File: src/rtl/conversor_bcd_pkg.sv
// Shared types and sizes for the sequential binary-to-BCD display converter.
// Optional leading-zero blanking is selected with CONVERSOR_BCD_BLANK_EN.
package conversor_bcd_pkg;
  localparam int N_IN  = 32;
  localparam int N_BCD = 10;
  localparam int N_OUT = 4;

  localparam logic [3:0] BLANK_CODE_DEF = 4'hE;

  typedef enum logic [1:0] {
    IDLE,
    SHIFT,
    DONE
  } state_t;
endpackage

File: src/rtl/conversor_bcd_add3.sv
// Double-dabble digit correction: add 3 to a BCD digit of 5 or more before the shift.
// Purely combinational, no latency.
module bcd_add3 (
  input  logic [3:0] i_dig,
  output logic [3:0] o_dig
);
  assign o_dig = (i_dig >= 4'd5) ? (i_dig + 4'd3) : i_dig;
endmodule

File: src/rtl/conversor_bcd.sv
// Sequential double-dabble converter: 32-bit value to four display digits, 34 edges load-to-Done.
// Build with CONVERSOR_BCD_BLANK_EN to blank leading-zero digits; a one-deep buffer holds loads made while busy.
module conversor_bcd #(
  parameter logic [3:0] BLANK_CODE = conversor_bcd_pkg::BLANK_CODE_DEF,
  parameter int         STEPS      = conversor_bcd_pkg::N_IN
) (
  input  logic        Clock,
  input  logic        Reset,
  input  logic [31:0] ValorSaida,
  input  logic        EnableOut,
  output logic [3:0]  Digito0,
  output logic [3:0]  Digito1,
  output logic [3:0]  Digito2,
  output logic [3:0]  Digito3,
  output logic        Overflow,
  output logic        Busy,
  output logic        Done
);
  import conversor_bcd_pkg::*;

  state_t                 r_state;
  logic [N_IN-1:0]        r_bin;
  logic [4*N_BCD-1:0]     r_bcd;
  logic                   r_carry;
  logic [5:0]             r_cnt;
  logic                   r_pend;
  logic [N_IN-1:0]        r_pend_val;

  logic [4*N_BCD-1:0]     w_adj;
  logic [4*N_OUT-1:0]     w_out;
  logic                   w_ovf;

  genvar g;
  generate
    for (g = 0; g < N_BCD; g++) begin : g_add3
      bcd_add3 u_add3 (
        .i_dig (r_bcd[4*g +: 4]),
        .o_dig (w_adj[4*g +: 4])
      );
    end
  endgenerate

  // Digits above the displayed four, plus anything shifted out the top, mean overflow.
  assign w_ovf = (|r_bcd[4*N_BCD-1:4*N_OUT]) | r_carry;

  always_comb begin
    w_out = r_bcd[4*N_OUT-1:0];
`ifdef CONVERSOR_BCD_BLANK_EN
    if (r_bcd[15:12] == 4'd0) w_out[15:12] = BLANK_CODE;
    if (r_bcd[15:8]  == 8'd0) w_out[11:8]  = BLANK_CODE;
    if (r_bcd[15:4]  == 12'd0) w_out[7:4]  = BLANK_CODE;
`endif
  end

  always_ff @(posedge Clock or negedge Reset) begin
    if (!Reset) begin
      r_state    <= IDLE;
      r_bin      <= '0;
      r_bcd      <= '0;
      r_carry    <= 1'b0;
      r_cnt      <= '0;
      r_pend     <= 1'b0;
      r_pend_val <= '0;
      Digito0    <= BLANK_CODE;
      Digito1    <= BLANK_CODE;
      Digito2    <= BLANK_CODE;
      Digito3    <= BLANK_CODE;
      Overflow   <= 1'b0;
      Busy       <= 1'b0;
      Done       <= 1'b0;
    end else begin
      Done <= 1'b0;
      case (r_state)
        IDLE: begin
          // A fresh strobe is newer than anything pending, so it takes priority.
          if (EnableOut || r_pend) begin
            r_bin   <= EnableOut ? ValorSaida : r_pend_val;
            r_bcd   <= '0;
            r_carry <= 1'b0;
            r_cnt   <= '0;
            r_pend  <= 1'b0;
            r_state <= SHIFT;
            Busy    <= 1'b1;
          end
        end
        SHIFT: begin
          r_bcd   <= {w_adj[4*N_BCD-2:0], r_bin[N_IN-1]};
          r_carry <= r_carry | w_adj[4*N_BCD-1];
          r_bin   <= {r_bin[N_IN-2:0], 1'b0};
          r_cnt   <= r_cnt + 6'd1;
          if (r_cnt == 6'(STEPS - 1)) r_state <= DONE;
        end
        DONE: begin
          Digito0  <= w_out[3:0];
          Digito1  <= w_out[7:4];
          Digito2  <= w_out[11:8];
          Digito3  <= w_out[15:12];
          Overflow <= w_ovf;
          Done     <= 1'b1;
          Busy     <= 1'b0;
          r_state  <= IDLE;
        end
        default: begin
          r_state <= IDLE;
          Busy    <= 1'b0;
        end
      endcase

      if (Busy && EnableOut) begin
        r_pend     <= 1'b1;
        r_pend_val <= ValorSaida;
      end
    end
  end
endmodule

File: config.mk
export PLATFORM = asap7
export DESIGN_NAME = conversor_bcd
export DESIGN_NICKNAME = d
export VERILOG_FILES = /design/src/rtl/conversor_bcd_pkg.sv /design/src/rtl/conversor_bcd_add3.sv /design/src/rtl/conversor_bcd.sv
export SDC_FILE = /design/constraint.sdc
export NUM_CORES = 1
export LEC_CHECK = 0
export ABC_CLOCK_PERIOD_IN_PS = 447
export BUFFER_PORTS_ARGS = -buffer_cell BUFx4_ASAP7_75t_R
export CAP_MARGIN = 30
export CORE_MARGIN = 0.5
export CORE_UTILIZATION = 46
export CORNER = BC
export DETAILED_ROUTE_END_ITERATION = 6
export PLACE_DENSITY = 0.71
export REMOVE_ABC_BUFFERS = 1
export SLEW_MARGIN = 25
export SYNTH_ARGS = -nofsm -noshare
export SYNTH_HDL_FRONTEND = slang
export SYNTH_SLANG_ARGS = --single-unit
File: constraint.sdc
# times in ps, capacitances in fF
create_clock -name Clock -period 447 [get_ports Clock]
set_input_delay 44.7 -clock Clock [delete_from_list [all_inputs] [get_ports Clock]]
set_output_delay 44.7 -clock Clock [all_outputs]
set_load 5 [all_outputs]
### After elaboration in Yosys (flattened, before gate mapping)

Index checks and enable logic that the tools add are counted.
Widths: inputs -> output; s select.

* output and inout port bits: 19
* register bits after elaboration: 133
* bits of input ports: 35

* eq/ne operators: 5
* magnitude comparators: 10
* mux-type cells: 27
* add/sub/neg operators: 11
* reductions and logical operators: 11
* bitwise gates (word level): 3

Operators by type and width (number)
* $pmux 40 s2: 1
* $mux 32: 2
* $pmux 32 s2: 1
* $add 4x2->4 const B: 10
* $ge 4x3->1 const B: 10
* $mux 4: 10
* $mux 40: 1
* $reduce_or 24->1: 1
* $pmux 6 s2: 1
* $reduce_and 2->1: 4
* $add 6x1->6 const B: 1
* $eq 6x5->1 const B: 1
* $mux 6: 1
* $reduce_bool 2->1: 3
* $mux 1: 5
* $mux 2: 2
* $ne 2x2->1 const B: 2
* $pmux 1 s2: 2
* $pmux 2 s2: 1
* $eq 2x1->1 const B: 1
* $eq 2x2->1 const B: 1
* $logic_not 2->1: 1
* $or 1x1->1: 2
* $logic_and 1x1->1: 1
* other kinds (2): 2

### Depth between registers and ports, before layout

Gate-level depths: netlist of the first run.

* depth after elaboration: 4
* depth in mapped cells: 7
* mapped depth without buffers: 5

### Cells and area by module

Synthesis of the first run repeated with hierarchy kept, for this count alone.

* cell total of the unflattened synthesis: 714
* area total of the unflattened synthesis: 102.337 um2

Modules (own cells, without submodules)
* conversor_bcd: cells an instance 584, instances 1, area each 89.507 um2, sequential area each 50.418 um2
* bcd_add3: cells an instance 13, instances 10, area each 1.283 um2, sequential area each 0.000 um2

### Least setup slack after synthesis of the first run

OpenSTA, ideal clock, no wires.

* kind: register to register
* start point: register Busy
* end point: register r_pend_val[10]
* path buffers: 2
* cell stages (with the launch flop): 7
* setup slack: 286.1 ps
* arrival: 146.1 ps
* library setup time: 14.8 ps
* required time: 432.2 ps
* cell sequence: DFFASRHQNx1 -> INVx1 -> AND2x2 -> BUFx6f -> BUFx4f -> NOR2x1 -> AO21x1

* cells in the longest elaborated chain, start to end: 1

Ends and longest elaborated chain
* start, declared: line conversor_bcd.sv:16 `output logic Busy,`
* start signal, assigned: line conversor_bcd.sv:69 `Busy <= 1'b0;`
* start signal, assigned: line conversor_bcd.sv:83 `Busy <= 1'b1;`
* start signal, assigned: line conversor_bcd.sv:100 `Busy <= 1'b0;`
* $logic_and 1x1->1: line conversor_bcd.sv:109 `if (Busy && EnableOut) begin`
* end signal, assigned: line conversor_bcd.sv:111 `r_pend_val <= ValorSaida;`
* end, declared: line conversor_bcd.sv:27 `logic [N_IN-1:0] r_pend_val;`

Every way passes these cells.
A chain may end at the register's enable or synchronous reset.

### Worst setup path in the final report of the first run

* start point: register r_state[1]
* end point: register r_bcd[39]

* cells in the longest elaborated chain, start to end: 3

Ends and longest elaborated chain
* start, declared: line conversor_bcd.sv:21 `state_t r_state;`
* start signal, assigned: line conversor_bcd.sv:57 `r_state <= IDLE;`
* start signal, assigned: line conversor_bcd.sv:82 `r_state <= SHIFT;`
* start signal, assigned: line conversor_bcd.sv:91 `if (r_cnt == 6'(STEPS - 1)) r_state <= DONE;`
* $eq 2x1->1 or $logic_not 2->1 (tied branches): line conversor_bcd.sv:73 `case (r_state)`
* $reduce_bool 2->1 (no source line) or $ne 2x2->1 (tied branches)
* $reduce_and 2->1 (no source line)
* end signal, assigned: line conversor_bcd.sv:87 `r_bcd <= {w_adj[4*N_BCD-2:0], r_bin[N_IN-1]};`
* end, declared: line conversor_bcd.sv:23 `logic [4*N_BCD-1:0] r_bcd;`

Several ways; a longest one is shown, not always the timed one.

==> results of run 1 <==
-- flip-flops by register name, indices dropped and copies added, names as in the netlist --
register    count
r_pend_val     32
Digito3         4
r_state         2
Digito1         4
Busy            1
r_bcd          40
r_carry         1
r_bin          32
Digito0         4
Overflow        1
Digito2         4
r_cnt           6
r_pend          1
Done            1
-- power groups by stage --
stage / Sequential [W] / Clock [W] / Combinational (W)
global placement: 0.000506 / 0 / 0.000371
floorplan: 0.000497 / 0 / 0.000291
global route: 0.000503 / 0.000501 / 0.000401
finish: 0.000499 / 0.000482 / 0.000384
detailed placement: 0.000505 / 0 / 0.000376
CTS: 0.000498 / 0.000487 / 0.000380
-- path summary, 6_finish.rpt --
| path | start | endpoint | slack [ps] | cells past startpoint |
|---|---|---|---|---|
| worst max-delay path | r_state[1] | r_bcd[39] | 176 | 4 |
| max in group asynchronous | Reset | Digito2[3] | 350 | 3 |
| worst min register to register | Busy | r_pend | 39 | 1 |
| worst min-delay path | Reset | r_pend_val[7] | 1 | 2 |
| worst max register to register | r_state[1] | r_bcd[39] | 176 | 4 |
| min in group Clock | ValorSaida[13] | r_pend_val[13] | 3 | 2 |
-- through the flow --
| step | hold slack [ps] | area [sq um] | utilization (%) |
|---|---|---|---|
| 6_report | 1.276 | 118.9 | 55.34 |
| 5_1_grt | 0.2536 | 118.9 | 55.34 |
| 2_1_floorplan | 18.91 | 101.5 | - |
| 3_5_place_dp | 40.28 | 110.9 | 51.61 |
| 4_1_cts | 0.05428 | 117.1 | 54.50 |
| 3_3_place_gp | 40.41 | 110.3 | 51.31 |
-- cell usage in the layout, fill, tap and decap left out, types with 5 or more instances in the layout --
cell	count
DFFASRHQNx1	133
TIEHIx1	133
OAI21x1	13
NAND2x1	21
OA21x2	22
AO32x1	52
AND4x1	8
AND3x1	7
BUFx4	54
INVx1	95
OAI22x1	14
BUFx10	16
OA211x2	10
NOR2x1	69
INVx3	5
AO21x1	134
OR3x1	14
AND2x2	6
AO21x2	8
XNOR2x2	11
BUFx2	30
-- kinds of logic after synthesis --
group                  share of synthesized area [%]
other                                        0.04347
buffers and inverters                          9.158
AND/OR/NAND/NOR                                12.42
XOR/XNOR                                       1.753
flip-flops                                     50.11
AO/OA/AOI/OAI                                  26.52
-- cell type report --
type | instances | area (sq um) | area share (%)
flip-flops and latches | 133 | 50.42 | 42.39
multi-input cells | 409 | 40.94 | 34.42
repair buffers | 89 | 9.069 | 7.624
tie cells | 133 | 5.817 | 4.891
clock buffers | 23 | 4.491 | 3.775
inverters | 97 | 4.287 | 3.604
well taps | 108 | 3.149 | 2.648
clock inverters | 9 | 0.7727 | 0.6497
-- repair_timing --
item / CTS / global route
hold buffers: 13 / 16
gates resized for setup: 0 / 0
hold endpoints to repair: 31 / 16
-- per-layer routing --
layer / track usage (%) / up-vias / share of wire (%)
M1: - / 2626 / -
M2: 22.23 / 3891 / 40
M3: 16.57 / 373 / 49
M4: 2.133 / 43 / 8.7
M5: 2.177 / 0 / 1.8
M6: 0 / 0 / 0
M7: 0 / - / 0
-- critical path: stages (launching register included) --
cell and delay, ps:
DFFASRHQNx1 86, INVx3 22, AO31x2 83, AO21x1 25
AO32x1 19
==> results by group, run 1 <==
Timing
  • Endpoints failing hold: 0
  • Post-route setup slack: 175.9 ps
  • Clk_skew: 4.585 ps
  • RSZ-0062 raised after global routing: false
  • Slew Viols, Final: 0
  • Post-route minimum period: roughly 270 ps
  • Final cycle utilization of the critical path: between 60 and 70%
  • Worst-Margin Slew: 166.3 ps
  • Setup_tns: 0 ps
  • Final Setup Violations: 0
  • Fmax: ~3.7 GHz
  • Slew headroom: roughly 48%

Power and ir drop
  • Max IR drop VDD: 0.004250 V
  • Clock Power Share: 35.3%
  • Switch share: 32.05%
  • Power Density: 11470 nW/um^2
  • LEAKAGE: between 50 and 60 nW
  • Internal power: 0.0009268 W
  • Combinational Power Share: 28.1%
  • Switch Pwr: approximately 0.00044 W
  • Total Power: about 0.0014 W
  • Sequential power share: between 30 and 40%

Worst hold path
  • Worst min-delay path class: input port to asynchronous set/reset pin

Place
  • Pre-CTS WS: 187.8 ps
  • Placed cell count: 938
  • Routability Congestion: 0.5588
  • PortBufs: 53
  • Detailed Place HPWL: 1.073 mm

Logic synthesis
  • Share of the synthesized area in the top cell type: 50.11%
  • Post-Syn Area: 100.6 sq um
  • Register area share after synthesis: 50.11%
  • Mean post-synth cell area: 0.1452 sq um
  • Synth Register Bits: 133
  • Count leader, synth: AO21x1
  • Synth area leaders: DFFASRHQNx1, AO21x1, AO32x1
  • Distinct cells, synth: 33
  • Main synth FF type: DFFASRHQNx1
  • Synth async-reset ratio: 100.0%
  • Most frequent cells after synthesis: AO21x1, DFFASRHQNx1, INVx1
  • Mapped Cells: 693
  • Area leader, netlist: DFFASRHQNx1
  • Yosys warns: 1

Detailed routing
  • DR iter-0 viols: 263
  • Routed Antenna Nets: 0
  • WL M4: 152 um
  • # DRC: 0
  • WL M3: 868 um
  • Initial DRT Pass Iterations: 4
  • DRT Wirelength: 1.756 mm
  • Vias per cell: slightly below 7
  • M2 WL: 702 um
  • Drt wl/cell: 1.754 um
  • Vias: 6933

Worst setup path
  • Worst EP arrival: roughly 320 ps
  • Worst endpoint required time: 493 ps
  • Kind of critical path: flip-flop to flip-flop
  • Endpoint type of the worst setup path: flip-flop
  • Crit path launch type: flip-flop
  • CP max FO: a little over 60

Floorplan
  • Row Count: 54
  • Die ar.: 249.3 sq um
  • I/O Pins: 54
  • Chip Width: about 16 um
  • Die Span Y: 15.79 um
  • Starting Density: 46.81%
  • Core footprint: 214.9 sq um

Layout
  • Nets: slightly above 900
  • Filler cells: 1100
  • Share of cells above drive strength 1: a little over a fifth
  • Post-Layout Cell Count: 1001
  • Area grow syn2layout: 18.21%
  • # diodes: 0

Clock network
  • Setup Fix Bufs, Post-CTS: 0
  • H-tree depth: 4
  • Clock transition at path regs: 14 ps
  • Num CTS Buffers: 17
  • Root buf cell: BUFx4
  • Insertion delay to the later sink of the worst-skew pair: 63 ps
  • CTS Buffer Depth: 2
  • CTS sink cnt: 133
  • CTS tree: done

Flow run
  • Maxcap violations: 0

Global route
  • Vias in the first global route: 6120
  • Largest net degree at the start of global routing: 64
  • Grt total ovfl: 0
  • First-pass GRT wire length: around 2.9 mm
  • Gr usage total: under 10%

Outcome
  • Run status: complete, no violations
(Power assumes the default switching activity.)
==> run 2, diff against run 1 <==
--- a/config.mk
+++ b/config.mk
@@ -5,7 +5,7 @@
 export SDC_FILE = /design/constraint.sdc
 export NUM_CORES = 1
 export LEC_CHECK = 0
-export ABC_CLOCK_PERIOD_IN_PS = 447
+export ABC_CLOCK_PERIOD_IN_PS = 258
 export BUFFER_PORTS_ARGS = -buffer_cell BUFx4_ASAP7_75t_R
 export CAP_MARGIN = 30
 export CORE_MARGIN = 0.5
==> constraint.sdc (replaced) <==
# times in ps, capacitances in fF
create_clock -name Clock -period 258 [get_ports Clock]
set_input_delay 25.8 -clock Clock [delete_from_list [all_inputs] [get_ports Clock]]
set_output_delay 25.8 -clock Clock [all_outputs]
set_load 5 [all_outputs]
==> run 2 against run 1 <==
- register-to-register slack worse by 130 ps
- design area is 2.4% higher
- combinational power is 76% higher
- count of clock-buffer cells in the layout is 3 lower
- critical path type unchanged
==> results by group, run 2 (same netlist as run 1, synthesis figures left out) <==
Worst hold path
  • Hold Path End: r_pend_val[30]
  • Worst min-delay path class: input port to flip-flop
  • Hold_sp: ValorSaida[30]
  • Hold depth: 4

Worst setup path
  • Endpoint type of the worst setup path: flip-flop
  • Max stage delay on crit path: 61 ps
  • CP max stage cell: OA31x2
  • Critical Path Source: r_state[1]
  • Reg2reg end: r_bcd[23]
  • Critical R2R Launch: r_state[1]
  • Reg2Reg Depth: 4
  • Critical path, cell by cell: BUFx3 > OA31x2 > OAI21x1 > AO32x1
  • Worst endpoint required time: 304 ps
  • Crit path launch type: flip-flop
  • CP max FO: 32
  • Worst R2R Setup Slack: 49 ps
  • Kind of critical path: flip-flop to flip-flop
  • Worst EP arrival: 255 ps

Timing
  • Fmax: 4.781 GHz
  • Worst-Margin Slew: a little over 90 ps
  • RSZ-0062 raised after global routing: false
  • Final Setup Violations: 0
  • Clk_skew: 4.484 ps
  • Post-route minimum period: 209.2 ps
  • Final cycle utilization of the critical path: between 80% and 90%
  • Endpoints failing hold: 0
  • Slew headroom: 70.77%
  • WHS: 4.688 ps
  • Slew Viols, Final: 0

Detailed routing
  • # DRC: 0
  • WL M4: 155 um
  • Drt wl/cell: 1.732 um
  • DR iter-0 viols: about 330
  • WL M3: 920 um
  • Vias: approximately 7.3k
  • M2 WL: 705 um
  • Initial DRT Pass Iterations: 3
  • Vias per cell: 6.975
  • DRT Wirelength: 1.817 mm
  • Routed Antenna Nets: 0

Outcome
  • Run status: complete, no violations

Layout
  • Most frequent cells in the layout: AO21x1, DFFASRHQNx1, TIEHIx1
  • Filler cells: 1101
  • Max FFs per register: 40
  • Share of cells above drive strength 1: 25.19%
  • Nets: 963
  • Area grow syn2layout: 21.10%
  • Top reg by flops: r_bcd
  • Post-Route Utilization: approximately 57%
  • Top flop regs: r_bcd (40), r_bin (32), r_pend_val (32)
  • Commonest non-fill, non-tap cell in the layout: AO21x1
  • # diodes: 0

Global route
  • Gr usage total: just over 9%
  • Vias in the first global route: 6456
  • Grt total ovfl: 0
  • First-pass GRT wire length: 3.007 mm
  • Largest net degree at the start of global routing: 58

Clock network
  • # resized after CTS: 0
  • Setup Fix Bufs, Post-CTS: 0
  • Insertion delay to the later sink of the worst-skew pair: ~63 ps
  • Clock transition at path regs: approximately 13 ps
  • H-tree depth: 4
  • Num CTS Buffers: 17
  • CTS sink cnt: 133
  • CTS Hold Bufs: 68
  • CTS Buffer Depth: 2
  • CTS tree: done
  • Root buf cell: BUFx4

Floorplan
  • Die Span Y: 15.79 um
  • Starting Density: 46.81%
  • Row Count: 54
  • Core footprint: ~210 sq um
  • Die ar.: 249.3 sq um
  • I/O Pins: 54
  • Chip Width: roughly 16 um

Power and ir drop
  • Max IR drop VDD: between 0.007 and 0.008 V
  • Power Density: between 15000 and 20000 nW/um^2
  • LEAKAGE: between 50 and 60 nW
  • Total Power: about 0.0024 W

Flow run
  • Maxcap violations: 0

Place
  • PortBufs: 53
  • Detailed Place HPWL: about 1.1 mm
  • Routability Congestion: 0.5633
[run 2: metrics by stage]
step,TNS (ps),cell area (sq um),std cells,setup WS [ps]
2_1_floorplan,-1462,101.5,772,-32.93
3_3_place_gp,0,111.7,949,55.59
3_5_place_dp,0,111.7,949,53.70
4_1_cts,0,121.8,1049,49.93
5_1_grt,0,121.8,1049,43.17
6_report,0,121.8,1049,48.84
[run 2: critical path, delay by kind of cell, from the launching register on]
family                 cells  cell delay, ps
AOI/OAI and AO/OA          3              93
DFF                        1              55
buffers and inverters      1              40
[run 2: how the worst max path moves through the flow]
| stage | end | cells after the start | slack, ps |
|---|---|---|---|
| final | r_bcd[23] | 4 | 49 |
| after global routing | r_bin[31] | 4 | 43 |
| after CTS | r_bin[31] | 4 | 50 |
| after detailed placement | r_bcd[35] | 4 | 54 |
| after global placement | r_bin[31] | 4 | 56 |
| after floorplan | r_bcd[19] | 4 | -33 |
[run 2: where the power goes]
part | leakage (nW) | internal [W] | total [W] | switching (W)
Clock | 4.74 | 0.000474 | 0.000826 | 0.000352
Combinational | 38.6 | 0.000368 | 0.000676 | 0.000308
Sequential | 14.7 | 0.000741 | 0.000865 | 0.000125
Total | 58.1 | 0.00158 | 0.00237 | 0.000784
[run 2: final cells by class]
type	count	area, sq um	share of cell area, %
well taps	108	3.149	2.585
inverters	97	4.287	3.518
clock buffers	20	4.068	3.339
multi-input cells	409	40.94	33.60
flip-flops and latches	133	50.42	41.38
clock inverters	12	1.108	0.9094
repair buffers	137	12.06	9.896
tie cells	133	5.817	4.774
[run 2: layer usage]
metal	GRT usage, %	share of wire, %	vias up
M7	0	0	-
M6	0	0	0
M5	2.293	1.9	0
M4	2.356	8.5	46
M3	18.49	51	399
M2	22.53	39	4150
M1	-	-	2722
==> run 3, diff against run 2 <==
--- a/config.mk
+++ b/config.mk
@@ -5,7 +5,7 @@
 export SDC_FILE = /design/constraint.sdc
 export NUM_CORES = 1
 export LEC_CHECK = 0
-export ABC_CLOCK_PERIOD_IN_PS = 258
+export ABC_CLOCK_PERIOD_IN_PS = 214
 export BUFFER_PORTS_ARGS = -buffer_cell BUFx4_ASAP7_75t_R
 export CAP_MARGIN = 30
 export CORE_MARGIN = 0.5
==> constraint.sdc (replaced) <==
# times in ps, capacitances in fF
create_clock -name Clock -period 214 [get_ports Clock]
set_input_delay 21.4 -clock Clock [delete_from_list [all_inputs] [get_ports Clock]]
set_output_delay 21.4 -clock Clock [all_outputs]
set_load 5 [all_outputs]
==> run 3 against run 2 <==
- non-clock buffer count grew 31
- clock power grew 26%
- core utilization grew 1.5 points
- largest power group unchanged
- highest routed layer unchanged
==> results by group, run 3 (same netlist as run 1, synthesis figures left out) <==
Layout
  • Nets: 994
  • Filler cells: 1124
  • Top flop regs: r_bcd (40), r_bin (32), r_pend_val (32)
  • Share of cells above drive strength 1: 27.57%
  • Post-Layout Cell Count: about 1.1k
  • Commonest non-fill, non-tap cell in the layout: AO21x1
  • Area grow syn2layout: 24.26%
  • Max FFs per register: 40
  • # diodes: 0
  • Post-Route Utilization: 58.17%
  • Top reg by flops: r_bcd
  • Most frequent cells in the layout: AO21x1, DFFASRHQNx1, TIEHIx1

Power and ir drop
  • Total Power: between 0.002 and 0.003 W
  • Internal power: a little under 0.002 W
  • Switch share: 32.00%
  • Max IR drop VDD: 0.009607 V
  • LEAKAGE: 60.54 nW
  • Combinational Power Share: 28.8%
  • Sequential power share: 35.7%
  • Switch Pwr: 0.0009361 W
  • Power Density: around 23000 nW/um^2
  • Clock Power Share: 35.5%

Detailed routing
  • M2 WL: 696 um
  • Routed Antenna Nets: 0
  • # DRC: 0
  • Vias: 7390
  • DR iter-0 viols: 257
  • Vias per cell: ~7
  • Initial DRT Pass Iterations: 4
  • Drt wl/cell: approximately 1.8 um
  • WL M3: 998 um
  • Max Used Layer: M5
  • WL M4: around 180 um
  • DRT Wirelength: roughly 1.9 mm

Timing
  • Slew headroom: 70.13%
  • RSZ-0062 raised after global routing: false
  • Post-route setup slack: 15.45 ps
  • Fmax: 5.036 GHz
  • Worst-Margin Slew: 95.58 ps
  • Post-route minimum period: 198.6 ps
  • Clk_skew: 4.352 ps
  • Slew Viols, Final: 0
  • Final Setup Violations: 0
  • WHS: approximately 2.1 ps
  • Endpoints failing hold: 0
  • Final cycle utilization of the critical path: 92.78%

Worst setup path
  • CP top delay family: compound AO/OA/AOI/OAI gates
  • Worst path buffer plus inverter count: 0
  • Kind of critical path: flip-flop to flip-flop
  • Worst endpoint required time: 270 ps
  • Max stage delay on crit path: around 60 ps
  • Crit path launch type: flip-flop
  • CP max FO: 36
  • CP max stage cell: DFFASRHQNx1
  • Worst EP arrival: 255 ps
  • Endpoint type of the worst setup path: flip-flop
  • Critical path, cell by cell: AND2x4 > OA21x2 > AO32x1 > AO21x2

Floorplan
  • Row Count: 54
  • Die ar.: roughly 250 sq um
  • I/O Pins: 54
  • Core footprint: 214.9 sq um
  • Die Span Y: 15.79 um
  • Starting Density: 46.81%
  • Chip Width: 15.79 um

Clock network
  • Clock transition at path regs: 12 ps
  • CTS tree: done
  • Insertion delay to the later sink of the worst-skew pair: 63 ps
  • H-tree depth: 4
  • Num CTS Buffers: 17
  • Root buf cell: BUFx4
  • CTS sink cnt: 133
  • CTS Buffer Depth: 2
  • # resized after CTS: 0

Place
  • Placed cell count: 953
  • Detailed Place HPWL: 1.185 mm
  • Routability Congestion: approximately 0.54
  • PortBufs: 53
  • Pre-CTS WS: 25.79 ps

Global route
  • First-pass GRT wire length: 3.118 mm
  • Largest net degree at the start of global routing: 60
  • Gr usage total: 9.696%
  • Vias in the first global route: between 6k and 7k
  • Grt total ovfl: 0

Flow run
  • Maxcap violations: 0

Worst hold path
  • Worst min-delay path class: input port to flip-flop

Outcome
  • Run status: complete, no violations
==> run 3: cell types whose count changed in the layout (fill, tap and decap cells not counted) <==
cell,before,now
BUFx2,68,96
INVx5,7,2
BUFx3,11,13
BUFx8,0,2
BUFx12,3,4
BUFx24,0,1
BUFx6f,5,6
CKINVDCx5p33,0,1
INVx3,4,5
INVx4,2,1
==> run 3: cell type report <==
cell class / instances / area, sq um / share of cell area (%)
Sequential cell: 133 / 50.42 / 40.33
Multi-Input combinational cell: 409 / 40.94 / 32.75
Timing Repair Buffer: 168 / 14.78 / 11.83
Tie cell: 133 / 5.817 / 4.653
Clock buffer: 24 / 4.724 / 3.778
Inverter: 97 / 4.287 / 3.429
Tap cell: 108 / 3.149 / 2.519
Clock inverter: 8 / 0.9040 / 0.7230
==> run 3: power by group through the flow <==
stage | registers (W) | clock network (W) | logic (W)
finish | 0.00104 | 0.00104 | 0.000842
global route | 0.00105 | 0.00108 | 0.000875
CTS | 0.00104 | 0.00105 | 0.000840
detailed placement | 0.00106 | 0 | 0.000794
global placement | 0.00106 | 0 | 0.000785
floorplan | 0.00104 | 0 | 0.000608
==> run 3: worst register-to-register path, delay by kind of cell (launching register included) <==
family          cells  stage delay (ps)
compound gates      3              107
flops               1               60
simple gates        1               25
==> run 3: worst paths after layout <==
check	start	to	slack, ps	depth (start not counted)
hold / removal	ValorSaida[16]	r_pend_val[16]	2	4
setup reg to reg	r_state[0]	r_bin[27]	15	4
max in group asynchronous	Reset	Digito1[2]	129	5
hold reg to reg	Overflow	Overflow	40	1
setup / recovery	r_state[0]	r_bin[27]	15	4
min in group asynchronous	Reset	Digito0[3]	5	4
==> run 3: what timing repair did <==
action	in CTS	in global routing
setup buffers	0	0
endpoints found under the hold margin	74	5
hold buffers	90	5
==> run 3: routing by layer <==
metal,vias up,GRT usage (%)
M1,2784,-
M2,4144,22.96
M3,415,19.89
M4,47,2.707
M5,0,1.980
M6,0,0
M7,-,0
==> run 3: through the flow <==
step	area, sq um	setup TNS [ps]
finish	125.0	0
global route	125.0	0
CTS	124.7	0
detailed placement	112.5	0
global placement	112.5	0
floorplan	101.5	-5686
